==> config.mk <==
export PLATFORM = ihp-sg13g2
export DESIGN_NAME = my_fifo
export DESIGN_NICKNAME = d
export VERILOG_FILES = /design/src/rtl/my_fifo_pkg.sv /design/src/rtl/my_fifo_mem.sv /design/src/rtl/my_fifo.sv
export SDC_FILE = /design/constraint.sdc
export NUM_CORES = 1
export LEC_CHECK = 0
export BUFFER_PORTS_ARGS = -buffer_cell sg13g2_buf_2
export CELL_PAD_IN_SITES_DETAIL_PLACEMENT = 0
export CELL_PAD_IN_SITES_GLOBAL_PLACEMENT = 1
export CORE_UTILIZATION = 42
export DETAILED_ROUTE_END_ITERATION = 6
export PLACE_DENSITY = 0.64
export SYNTH_ARGS = -nofsm -noshare
export SYNTH_HDL_FRONTEND = slang
export SYNTH_SLANG_ARGS = --single-unit
export TNS_END_PERCENT = 50
==> constraint.sdc <==
create_clock -name CLK -period 1.5 [get_ports CLK]
set_clock_uncertainty 0.1 [all_clocks]
set_input_delay 0.075 -clock CLK [delete_from_list [all_inputs] [get_ports CLK]]
set_output_delay 0.075 -clock CLK [all_outputs]
set_load 0.005 [all_outputs]
==> src/rtl/my_fifo_pkg.sv <==
// my_fifo_pkg: shared default geometry and flag thresholds for the my_fifo block.
package my_fifo_pkg;
    localparam int DEF_DATA_W   = 32;
    localparam int DEF_DEPTH    = 16;
    localparam int DEF_AF_LEVEL = 14;
    localparam int DEF_AE_LEVEL = 2;
    localparam int PTR_W        = $clog2(DEF_DEPTH);
endpackage

==> src/rtl/my_fifo_mem.sv <==
// my_fifo_mem: DEPTH x DATA_W register array, one write port, one registered read port.
// Storage is deliberately left unreset; only the read register clears.
module my_fifo_mem #(
    parameter int DATA_W = 32,
    parameter int DEPTH  = 16,
    parameter int AW     = $clog2(DEPTH)
) (
    input  logic              clk_i,
    input  logic              rst_i,
    input  logic              we_i,
    input  logic [AW-1:0]     waddr_i,
    input  logic [DATA_W-1:0] wdata_i,
    input  logic              re_i,
    input  logic [AW-1:0]     raddr_i,
    output logic [DATA_W-1:0] rdata_o
);
    logic [DATA_W-1:0] mem_q [DEPTH];
    logic [DATA_W-1:0] rdata_q;

    always_ff @(posedge clk_i) begin
        if (we_i) mem_q[waddr_i] <= wdata_i;
    end

    always_ff @(posedge clk_i or posedge rst_i) begin
        if (rst_i) rdata_q <= '0;
        else if (re_i) rdata_q <= mem_q[raddr_i];
    end

    assign rdata_o = rdata_q;
endmodule

==> src/rtl/my_fifo.sv <==
// my_fifo: single-clock FIFO, one operation per cycle selected by W and gated by EN.
// Full/empty come from the occupancy count, so pointer equality is never ambiguous.
module my_fifo
    import my_fifo_pkg::*;
#(
    parameter int DATA_W   = DEF_DATA_W,
    parameter int DEPTH    = DEF_DEPTH,
    parameter int AF_LEVEL = DEF_AF_LEVEL,
    parameter int AE_LEVEL = DEF_AE_LEVEL
) (
    input  logic [DATA_W-1:0] data_i,
    output logic [DATA_W-1:0] data_o,
    input  logic              CLK,
    input  logic              W,
    input  logic              EN,
    output logic              AF,
    output logic              AE,
    output logic              F,
    output logic              E,
    input  logic              RST
);
    localparam int PW = $clog2(DEPTH);

    logic [PW-1:0] wr_ptr_q, wr_ptr_d, rd_ptr_q, rd_ptr_d;
    logic [PW:0]   count_q, count_d;
    logic          wr, rd;

    assign wr = EN & W & ~F;
    assign rd = EN & ~W & ~E;

    always_comb begin
        wr_ptr_d = wr ? wr_ptr_q + PW'(1) : wr_ptr_q;
        rd_ptr_d = rd ? rd_ptr_q + PW'(1) : rd_ptr_q;
        count_d  = wr ? count_q + (PW+1)'(1) : rd ? count_q - (PW+1)'(1) : count_q;
    end

    always_ff @(posedge CLK or posedge RST) begin
        if (RST) begin
            wr_ptr_q <= '0;
            rd_ptr_q <= '0;
            count_q  <= '0;
        end else begin
            wr_ptr_q <= wr_ptr_d;
            rd_ptr_q <= rd_ptr_d;
            count_q  <= count_d;
        end
    end

    assign F  = count_q == (PW+1)'(DEPTH);
    assign E  = count_q == '0;
    assign AF = count_q >= (PW+1)'(AF_LEVEL);
    assign AE = count_q <= (PW+1)'(AE_LEVEL);

    my_fifo_mem #(.DATA_W(DATA_W), .DEPTH(DEPTH), .AW(PW)) u_mem (
        .clk_i   (CLK),
        .rst_i   (RST),
        .we_i    (wr),
        .waddr_i (wr_ptr_q),
        .wdata_i (data_i),
        .re_i    (rd),
        .raddr_i (rd_ptr_q),
        .rdata_o (data_o)
    );
endmodule

==> impl_metrics.env, run 1 <==
export IMPL_rr_endpoint="u_mem.mem_q[13][24]$_DFFE_PP_"
export IMPL_slew_headroom=0.883
export IMPL_critPathCaptureType="flip-flop"
export IMPL_critPathRequiredTime_ns=1.62
export IMPL_slowest_delay_ns=0.35
export IMPL_status="complete, but fails checks"
export IMPL_num_fill_cells=5828
export IMPL_min_path_type="in -> async"
export IMPL_synth_seq_area_share=0.566
export IMPL_gp_congestion=0.466
export IMPL_clk_pin_slew_worst_paths_ns=0.02
export IMPL_timing_final_crit_period_ns=1.44
export IMPL_register_area_mm2=0.0273
export IMPL_syn2layout_area_growth_pct=21.4
export IMPL_die_w_um=374
export IMPL_pwr_density_cell_mw_per_mm2=1030
export IMPL_setup_viol=0
export IMPL_clock_sinks=557
export IMPL_drc=0
export IMPL_cts_tree="done"
export IMPL_layout_common_cells="mux2_1, dfrbpq_1, tiehi, buf_1"
export IMPL_fin_crit_sh=0.962
export IMPL_io_pins=72
export IMPL_cts_buffers=87
export IMPL_clockRootBuffer="buf_16"
export IMPL_fmax_ghz=0.693
export IMPL_ys_seq_elements=557
export IMPL_syn_area_mm2=0.0483
export IMPL_tightest_slew_ns=0.293
export IMPL_drv_fanout=1
export IMPL_yosysTopAreaCellShare=0.566
export IMPL_wl_per_cell_um=35.5
export IMPL_r2r_slack_ns=0.06
export IMPL_drt_antenna_violating_nets=0
export IMPL_wl_um=87900
export IMPL_hpwl_um=63600
export IMPL_grtUsageTotal=0.0827
export IMPL_synthCells=1667
export IMPL_worstRegToRegCells=7
export IMPL_crit_chain="dlygate4sd3_1, buf_2, nand2_1, nor3_2, nand3_1, buf_8, buf_2, mux2_1"
export IMPL_drt_first_pass_iters=4
export IMPL_post_place_ws_ns=-0.0579
export IMPL_hold_violations=0
export IMPL_reg2reg_from="wr_ptr_q[0]$_DFFE_PP0P_"
export IMPL_p_leak_uw=3.95
export IMPL_grt_max_degree=17
export IMPL_violations="max-fanout violations"
export IMPL_num_antenna_cells=0
export IMPL_rsz0062_at_grt="true"
export IMPL_antenna_found_initial=0
export IMPL_final_nets=2504
export IMPL_synthDistinctLibCells=33
export IMPL_port_buffers=71
export IMPL_grt_pass1_wl_um=131000
export IMPL_arrival_ns=1.56
export IMPL_drive_gt1_frac=0.142
export IMPL_vdd_ir_drop_max_uv=7960
export IMPL_cpMaxStageDelayCell="dlygate4sd3_1"
export IMPL_ys_warn_count=1
export IMPL_maxCapViolCount=0
export IMPL_slew_viol_final=0
export IMPL_cp_common_cell="buf_2"
export IMPL_mostFrequentLayoutCell="mux2_1"
export IMPL_cts_buffer_depth=3
export IMPL_setup_tns_final_ns=0
export IMPL_fp_row_count=89
export IMPL_dr_first_iter_drc_count=621
export IMPL_syn_avg_cell_area_um2=28.9
export IMPL_utilization=0.514
export IMPL_synth_top_cells_by_area="dfrbpq_1, mux2_1, mux4_1"
export IMPL_tap_cells=0
export IMPL_setup_ws_ns=0.0565
export IMPL_h_tree_depth=4
export IMPL_die_h_um=374
export IMPL_multiInputGateArea_mm2=0.0175
export IMPL_yosysTopAreaCell="dfrbpq_1"
export IMPL_start_util=0.424
export IMPL_grt_pass1_vias=16600
export IMPL_critPathKind="in -> reg"
export IMPL_viasPerCell=5.95
export IMPL_startpoint_type="input port"
export IMPL_worstPathMaxFanout=8
export IMPL_gr_total_overflow=0
export IMPL_die_area_mm2=0.140
export IMPL_core_area_mm2=0.114
export IMPL_vias=14700
export IMPL_clk_latency_ns=0.34
worst max-delay path: cells and delay by family:
family	cells	cell delay, ns
and+or+nand+nor	3	0.58
muxes	1	0.14
buffers and inverters	4	0.76
worst max-delay path by stage:
| stage | depth (start not counted) | startpoint | slack [ns] | end |
|---|---|---|---|---|
| finish | 8 | W | 0.06 | u_mem.mem_q[12][3]$_DFFE_PP_ |
| global route | 7 | wr_ptr_q[0]$_DFFE_PP0P_ | -0.07 | u_mem.mem_q[13][27]$_DFFE_PP_ |
| global placement | 6 | count_q[2]$_DFFE_PP0P_ | -0.08 | u_mem.mem_q[4][26]$_DFFE_PP_ |
| CTS | 7 | count_q[2]$_DFFE_PP0P_ | -0.009 | u_mem.mem_q[5][14]$_DFFE_PP_ |
| floorplan | 7 | rd_ptr_q[0]$_DFFE_PP0P_ | 0.15 | u_mem.rdata_o[7]$_DFFE_PP0P_ |
| detailed placement | 6 | count_q[2]$_DFFE_PP0P_ | -0.06 | u_mem.mem_q[4][28]$_DFFE_PP_ |
cell usage after synthesis, drive strengths merged:
cell type  number
mux2          668
dfrbpq        557
buf           200
mux4          106
a22oi          23
a21oi          16
nand3          15
a21o           10
inv            10
o21ai           8
xnor2           8
nand2           6
nor2            6
nor4            6
nand2b          4
nor2b           4
nor3            4
and2            3
nand3b          3
a221oi          2
nand4           2
or2             2
and4            1
or4             1
tiehi           1
xor2            1
logic make-up after synthesis:
| family | Yosys count | synth area share |
|---|---|---|
| buffers and inverters | 210 | 0.0720 |
| other | 1 | 0.000150 |
| AOI/OAI and AO/OA | 59 | 0.0131 |
| DFF | 557 | 0.566 |
| xor gates and xnor gates | 9 | 0.00271 |
| muxes | 774 | 0.335 |
| and+or+nand+nor | 57 | 0.0115 |
timing repair:
action / CTS / global route
hold buffers: 35 / 0
endpoints found under the setup margin: 29 / 395
setup buffers: 0 / 16
hold endpoints to repair: 288 / 0
pin swaps: 0 / 10
resized for setup: 5 / 39
where the power goes:
group	internal, uW	switching [uW]	total [uW]
sequential	28700	2190	30900
combinational	10100	5170	15300
clock	9430	4650	14100
per-layer routing:
| metal | part of all wire | wire (um) | up-vias | GRT usage |
|---|---|---|---|---|
| Metal5 | 0.00016 | 14 | - | 0 |
| Metal1 | - | - | 7759 | - |
| Metal3 | 0.46 | 40100 | 130 | 0.139 |
| Metal4 | 0.012 | 1020 | 2 | 0.00147 |
| Metal2 | 0.53 | 46800 | 6848 | 0.195 |
metrics by stage:
step | hold slack [ns] | cell area [um^2] | total power [uW] | cells
floorplan | 0.137 | 52000 | 42000 | 2178
global placement | 0.178 | 53000 | 46000 | 2328
detailed placement | 0.176 | 53000 | 46300 | 2328
CTS | 0.0356 | 58100 | 60500 | 2461
global route | 0.0482 | 58600 | 62600 | 2477
finish | 0.0909 | 58600 | 60300 | 2477
registers in the layout, summed over array words and instances (netlist names):
| register | cells |
|---|---|
| rd_ptr_q | 4 |
| wr_ptr_q | 4 |
| u_mem.rdata_o | 32 |
| count_q | 5 |
| u_mem.mem_q | 512 |
cell type report:
type | instances | share of cell area
Sequential cell | 557 | 0.466
Multi-Input combinational cell | 899 | 0.299
Timing Repair Buffer | 401 | 0.0946
Clock buffer | 98 | 0.0755
Inverter | 10 | 0.000961
Tie cell | 512 | 0.0635
Power figures use the tool's default switching activity.
==> inputs of run 2 (changes only) <==
- CORE_UTILIZATION: 42 -> 41
- PLACE_DENSITY: 0.64 -> 0.63
==> impl_metrics.env, run 2 (same netlist as run 1, synthesis figures left out) <==
export IMPL_crit_chain="or4_1, o21ai_1, buf_2, nor4_2, buf_4, buf_8, mux2_1"
export IMPL_p_leak_uw=4.12
export IMPL_setup_ws_ns=0.0583
export IMPL_cp_top_family="buffers and inverters"
export IMPL_syn2layout_area_growth_pct=20.3
export IMPL_setup_viol=0
export IMPL_drc=0
export IMPL_critPathKind="reg -> reg"
export IMPL_h_tree_depth=4
export IMPL_rsz0062_at_grt="true"
export IMPL_dr_first_iter_drc_count=510
export IMPL_grt_pass1_vias=16400
export IMPL_io_pins=72
export IMPL_hold_violations=0
export IMPL_wl_per_cell_um=35.4
export IMPL_num_antenna_cells=0
export IMPL_vdd_ir_drop_max_uv=12400
export IMPL_pwr_density_cell_mw_per_mm2=1030
export IMPL_status="complete, but fails checks"
export IMPL_regMostFlops="u_mem.mem_q"
export IMPL_die_w_um=378
export IMPL_start_util=0.414
export IMPL_vias=14700
export IMPL_die_area_mm2=0.143
export IMPL_antenna_found_initial=0
export IMPL_tap_cells=0
export IMPL_drt_first_pass_iters=4
export IMPL_slew_viol_final=0
export IMPL_arrival_ns=1.56
export IMPL_critPathRequiredTime_ns=1.62
export IMPL_grt_pass1_wl_um=131000
export IMPL_timing_final_crit_period_ns=1.44
export IMPL_clk_latency_ns=0.34
export IMPL_tightest_slew_ns=0.561
export IMPL_holdWs_ns=0.202
export IMPL_grt_max_degree=17
export IMPL_maxCapViolCount=0
export IMPL_die_h_um=378
export IMPL_fin_crit_sh=0.961
export IMPL_post_place_ws_ns=-0.0470
export IMPL_fmax_ghz=0.694
export IMPL_fp_row_count=90
export IMPL_drt_antenna_violating_nets=0
export IMPL_clock_sinks=557
export IMPL_slew_headroom=0.776
export IMPL_viasPerCell=5.92
export IMPL_core_area_mm2=0.117
export IMPL_hpwl_um=64300
export IMPL_port_buffers=71
export IMPL_gp_congestion=0.455
export IMPL_clk_pin_slew_worst_paths_ns=0.02
export IMPL_drv_fanout=1
export IMPL_drive_gt1_frac=0.137
export IMPL_critPathCaptureType="flip-flop"
export IMPL_worstPathMaxFanout=8
export IMPL_cts_buffers=87
export IMPL_min_path_type="in -> reg"
export IMPL_crit_buf_inv=3
export IMPL_startpoint_type="flip-flop"
export IMPL_final_nets=2504
export IMPL_layout_common_cells="mux2_1, dfrbpq_1, tiehi, buf_1, buf_2"
export IMPL_cpMaxStageDelayCell="nor4_2"
export IMPL_largest_register_ffs=512
export IMPL_clockRootBuffer="buf_16"
export IMPL_gr_total_overflow=0
export IMPL_cts_tree="done"
export IMPL_grtUsageTotal=0.0810
export IMPL_slowest_delay_ns=0.23
export IMPL_cts_buffer_depth=3
export IMPL_setup_tns_final_ns=0
export IMPL_mostFrequentLayoutCell="mux2_1"
export IMPL_violations="max-fanout violations"
export IMPL_wl_um=87800
-- run 2: cell types whose count changed in the layout (fill, tap and decap cells not counted) --
| cell | before | now |
|---|---|---|
| dfrbpq_2 | 4 | 2 |
| a21oi_2 | 3 | 2 |
| inv_1 | 9 | 10 |
| buf_2 | 110 | 115 |
| buf_1 | 128 | 134 |
| inv_2 | 1 | 0 |
| nor3_1 | 1 | 4 |
| nor3_2 | 3 | 0 |
| a21oi_1 | 13 | 14 |
| buf_16 | 110 | 102 |
| buf_4 | 29 | 43 |
| buf_8 | 87 | 70 |
| dfrbpq_1 | 553 | 555 |
-- run 2: area by class of cell --
class,count,area [um^2]
fillers,6132,58500
flip-flops and latches,557,27300
multi-input cells,899,17500
repair buffers,401,5070
clock buffers,98,4420
tie cells,512,3720
inverters,10,54.4
-- run 2: worst reg2reg max path: cells and delay by family (launching register included) --
| kind | cells | stage delay (ns) |
|---|---|---|
| AO/OA/AOI/OAI | 1 | 0.08 |
| buffers and inverters | 3 | 0.43 |
| flip-flops | 1 | 0.19 |
| multiplexers | 1 | 0.18 |
| AND/OR/NAND/NOR | 2 | 0.35 |
-- run 2: worst paths after layout --
check	start	end	slack [ns]	cells past startpoint
setup / recovery	count_q[0]$_DFFE_PP0P_	u_mem.mem_q[5][17]$_DFFE_PP_	0.06	7
hold / removal	data_i[0]	u_mem.mem_q[7][0]$_DFFE_PP_	0.20	3
setup reg to reg	count_q[0]$_DFFE_PP0P_	u_mem.mem_q[5][17]$_DFFE_PP_	0.06	7
hold reg to reg	u_mem.rdata_o[13]$_DFFE_PP0P_	u_mem.rdata_o[13]$_DFFE_PP0P_	0.21	1
max in group asynchronous	RST	wr_ptr_q[2]$_DFFE_PP0P_	0.46	5
min in group asynchronous	RST	rd_ptr_q[0]$_DFFE_PP0P_	0.36	2
-- run 2: timing repair --
item,4_1_cts,5_1_grt
resized for setup,2,9
setup buffers,0,7
endpoints found under the hold margin,304,0
pin swaps,0,6
setup endpoints to repair,20,278
hold buffers,35,0
-- run 2: stage by stage --
step	std cells	util	cell area (um^2)	total power [uW]
after global routing	2477	0.498	58100	62200
after floorplan	2178	-	52000	42000
after CTS	2470	0.497	57900	60200
final	2477	0.498	58100	59800
after detailed placement	2337	0.454	52900	45900
after global placement	2336	0.454	52900	45700
-- run 2: power by group --
group          total (uW)  switching [uW]  internal [uW]
logic               14800            5030           9800
clock network       14100            4650           9430
registers           30900            2170          28700
total               59800           11900          48000
-- run 2: routing by layer --
metal | global-route usage | wire, um | vias to the layer above
Metal1 | - | - | 7781
Metal2 | 0.198 | 47900 | 6785
Metal3 | 0.131 | 39200 | 97
Metal4 | 0.0000586 | 673 | 6
Metal5 | 0 | 13 | -
==> inputs of run 3 (changes only) <==
--- a/config.mk
+++ b/config.mk
@@ -13,2 +13,3 @@
 export PLACE_DENSITY = 0.63
+export REMOVE_ABC_BUFFERS = 1
 export SYNTH_ARGS = -nofsm -noshare
--- a/constraint.sdc
+++ b/constraint.sdc
@@ -4,2 +4,2 @@
 set_output_delay 0.075 -clock CLK [all_outputs]
-set_load 0.005 [all_outputs]
+set_load 0.01 [all_outputs]
==> impl_metrics.env, run 3 (same netlist as run 1, synthesis figures left out) <==
export IMPL_status="complete, but fails checks"
export IMPL_violations="max-fanout violations"
export IMPL_vdd_ir_drop_max_uv=15000
export IMPL_gp_congestion=0.456
export IMPL_die_h_um=378
export IMPL_setup_viol=0
export IMPL_core_area_mm2=0.117
export IMPL_drc=0
export IMPL_start_util=0.414
export IMPL_viasPerCell=5.92
export IMPL_grt_pass1_vias=16600
export IMPL_largest_register_ffs=512
export IMPL_hold_violations=0
export IMPL_worstPathMaxFanout=8
export IMPL_critPathKind="in -> reg"
export IMPL_gr_total_overflow=0
export IMPL_path_depth=8
export IMPL_drt_antenna_violating_nets=0
export IMPL_hpwl_um=63200
export IMPL_port_buffers=71
export IMPL_h_tree_depth=4
export IMPL_die_area_mm2=0.143
export IMPL_cts_buffers=87
export IMPL_wl_um=88300
export IMPL_r2r_slack_ns=0.07
export IMPL_antenna_found_initial=0
export IMPL_post_place_ws_ns=-0.0876
export IMPL_critPathRequiredTime_ns=1.61
export IMPL_drt_first_pass_iters=4
export IMPL_slowest_delay_ns=0.36
export IMPL_worstRegToRegCells=8
export IMPL_crit_chain="dlygate4sd3_1, buf_2, buf_1, nand2b_1, a21oi_2, buf_4, buf_4, mux2_1"
export IMPL_grt_pass1_wl_um=131000
export IMPL_arrival_ns=1.56
export IMPL_min_path_type="in -> async"
export IMPL_maxCapViolCount=0
export IMPL_clk_latency_ns=0.34
export IMPL_p_total_uw=60100
export IMPL_crit_buf_inv=5
export IMPL_regMostFlops="u_mem.mem_q"
export IMPL_utilization=0.500
export IMPL_p_leak_uw=4.11
export IMPL_syn2layout_area_growth_pct=20.8
export IMPL_num_antenna_cells=0
export IMPL_startpoint_type="input port"
export IMPL_clock_sinks=557
export IMPL_num_fill_cells=6156
export IMPL_fmax_ghz=0.689
export IMPL_grt_max_degree=17
export IMPL_mostFrequentLayoutCell="mux2_1"
export IMPL_cts_tree="done"
export IMPL_rsz0062_at_grt="true"
export IMPL_drive_gt1_frac=0.142
export IMPL_cp_common_cell="buf_4"
export IMPL_grtUsageTotal=0.0812
export IMPL_setup_ws_ns=0.0491
export IMPL_pwr_density_cell_mw_per_mm2=1030
export IMPL_tap_cells=0
export IMPL_drv_fanout=1
export IMPL_dr_first_iter_drc_count=449
export IMPL_cp_top_family="buffers and inverters"
export IMPL_final_nets=2500
export IMPL_timing_final_crit_period_ns=1.45
export IMPL_vias=14600
export IMPL_cpMaxStageDelayCell="dlygate4sd3_1"
export IMPL_cts_buffer_depth=3
export IMPL_io_pins=72
export IMPL_critPathCaptureType="flip-flop"
export IMPL_fin_crit_sh=0.967
export IMPL_slew_headroom=0.848
export IMPL_slew_viol_final=0
export IMPL_wl_per_cell_um=35.7
export IMPL_clockRootBuffer="buf_16"
export IMPL_die_w_um=378
export IMPL_fp_row_count=90
export IMPL_layout_common_cells="mux2_1, dfrbpq_1, tiehi, buf_1, buf_2"
export IMPL_clk_pin_slew_worst_paths_ns=0.03
export IMPL_tightest_slew_ns=0.382
[run 3: through the flow]
| stage | cells | hold slack (ns) | instance area, um^2 | TNS (ns) |
|---|---|---|---|---|
| 5_1_grt | 2473 | 0.151 | 58300 | -0.00824 |
| 4_1_cts | 2465 | 0.154 | 58200 | -0.0321 |
| 2_1_floorplan | 1978 | 0.0998 | 48500 | -567.57 |
| 6_report | 2473 | 0.191 | 58300 | 0 |
| 3_5_place_dp | 2330 | 0.186 | 53000 | -1.71 |
| 3_3_place_gp | 2330 | 0.188 | 53000 | -2.74 |
[run 3: area by class of cell]
| type | count | area, um^2 | share of cell area |
|---|---|---|---|
| tie cells | 512 | 3720 | 0.0637 |
| repair buffers | 397 | 5280 | 0.0905 |
| inverters | 10 | 56.2 | 0.000965 |
| clock buffers | 98 | 4420 | 0.0759 |
| flip-flops and latches | 557 | 27300 | 0.468 |
| multi-input cells | 899 | 17500 | 0.301 |
[run 3: path summary, 6_finish.rpt]
kind	from	endpoint
worst max-delay path	W	u_mem.rdata_o[19]$_DFFE_PP0P_
worst min-delay path	RST	u_mem.rdata_o[28]$_DFFE_PP0P_
worst max register to register	count_q[2]$_DFFE_PP0P_	u_mem.mem_q[6][11]$_DFFE_PP_
worst min register to register	u_mem.rdata_o[1]$_DFFE_PP0P_	u_mem.rdata_o[1]$_DFFE_PP0P_
max in group asynchronous	RST	u_mem.rdata_o[10]$_DFFE_PP0P_
min in group CLK	u_mem.rdata_o[1]$_DFFE_PP0P_	u_mem.rdata_o[1]$_DFFE_PP0P_
[run 3: where the power goes]
part	internal, uW	switching (uW)
clock network	9430	4620
registers	28700	2160
logic	10000	5210
[run 3: worst reg2reg max path, delay by kind of cell (launching register included)]
family	cells	stage delay, ns
flops	1	0.21
buf+inv	4	0.48
compound gates	1	0.07
mux	1	0.17
simple gates	2	0.28
[run 3: routing by layer]
layer | global-route usage | up-vias | routed length (um) | part of all wire
Metal5 | 0 | - | 0 | 0
Metal1 | - | 7758 | - | -
Metal4 | 0 | 0 | 485 | 0.0055
Metal3 | 0.144 | 81 | 42300 | 0.48
Metal2 | 0.184 | 6805 | 45600 | 0.52
[run 3: timing repair]
item / 4_1_cts / 5_1_grt
setup buffers: 0 / 8
pin swaps: 1 / 9
endpoints found under the setup margin: 66 / 348
endpoints found under the hold margin: 305 / 0
hold buffers: 37 / 0
resized for setup: 10 / 16
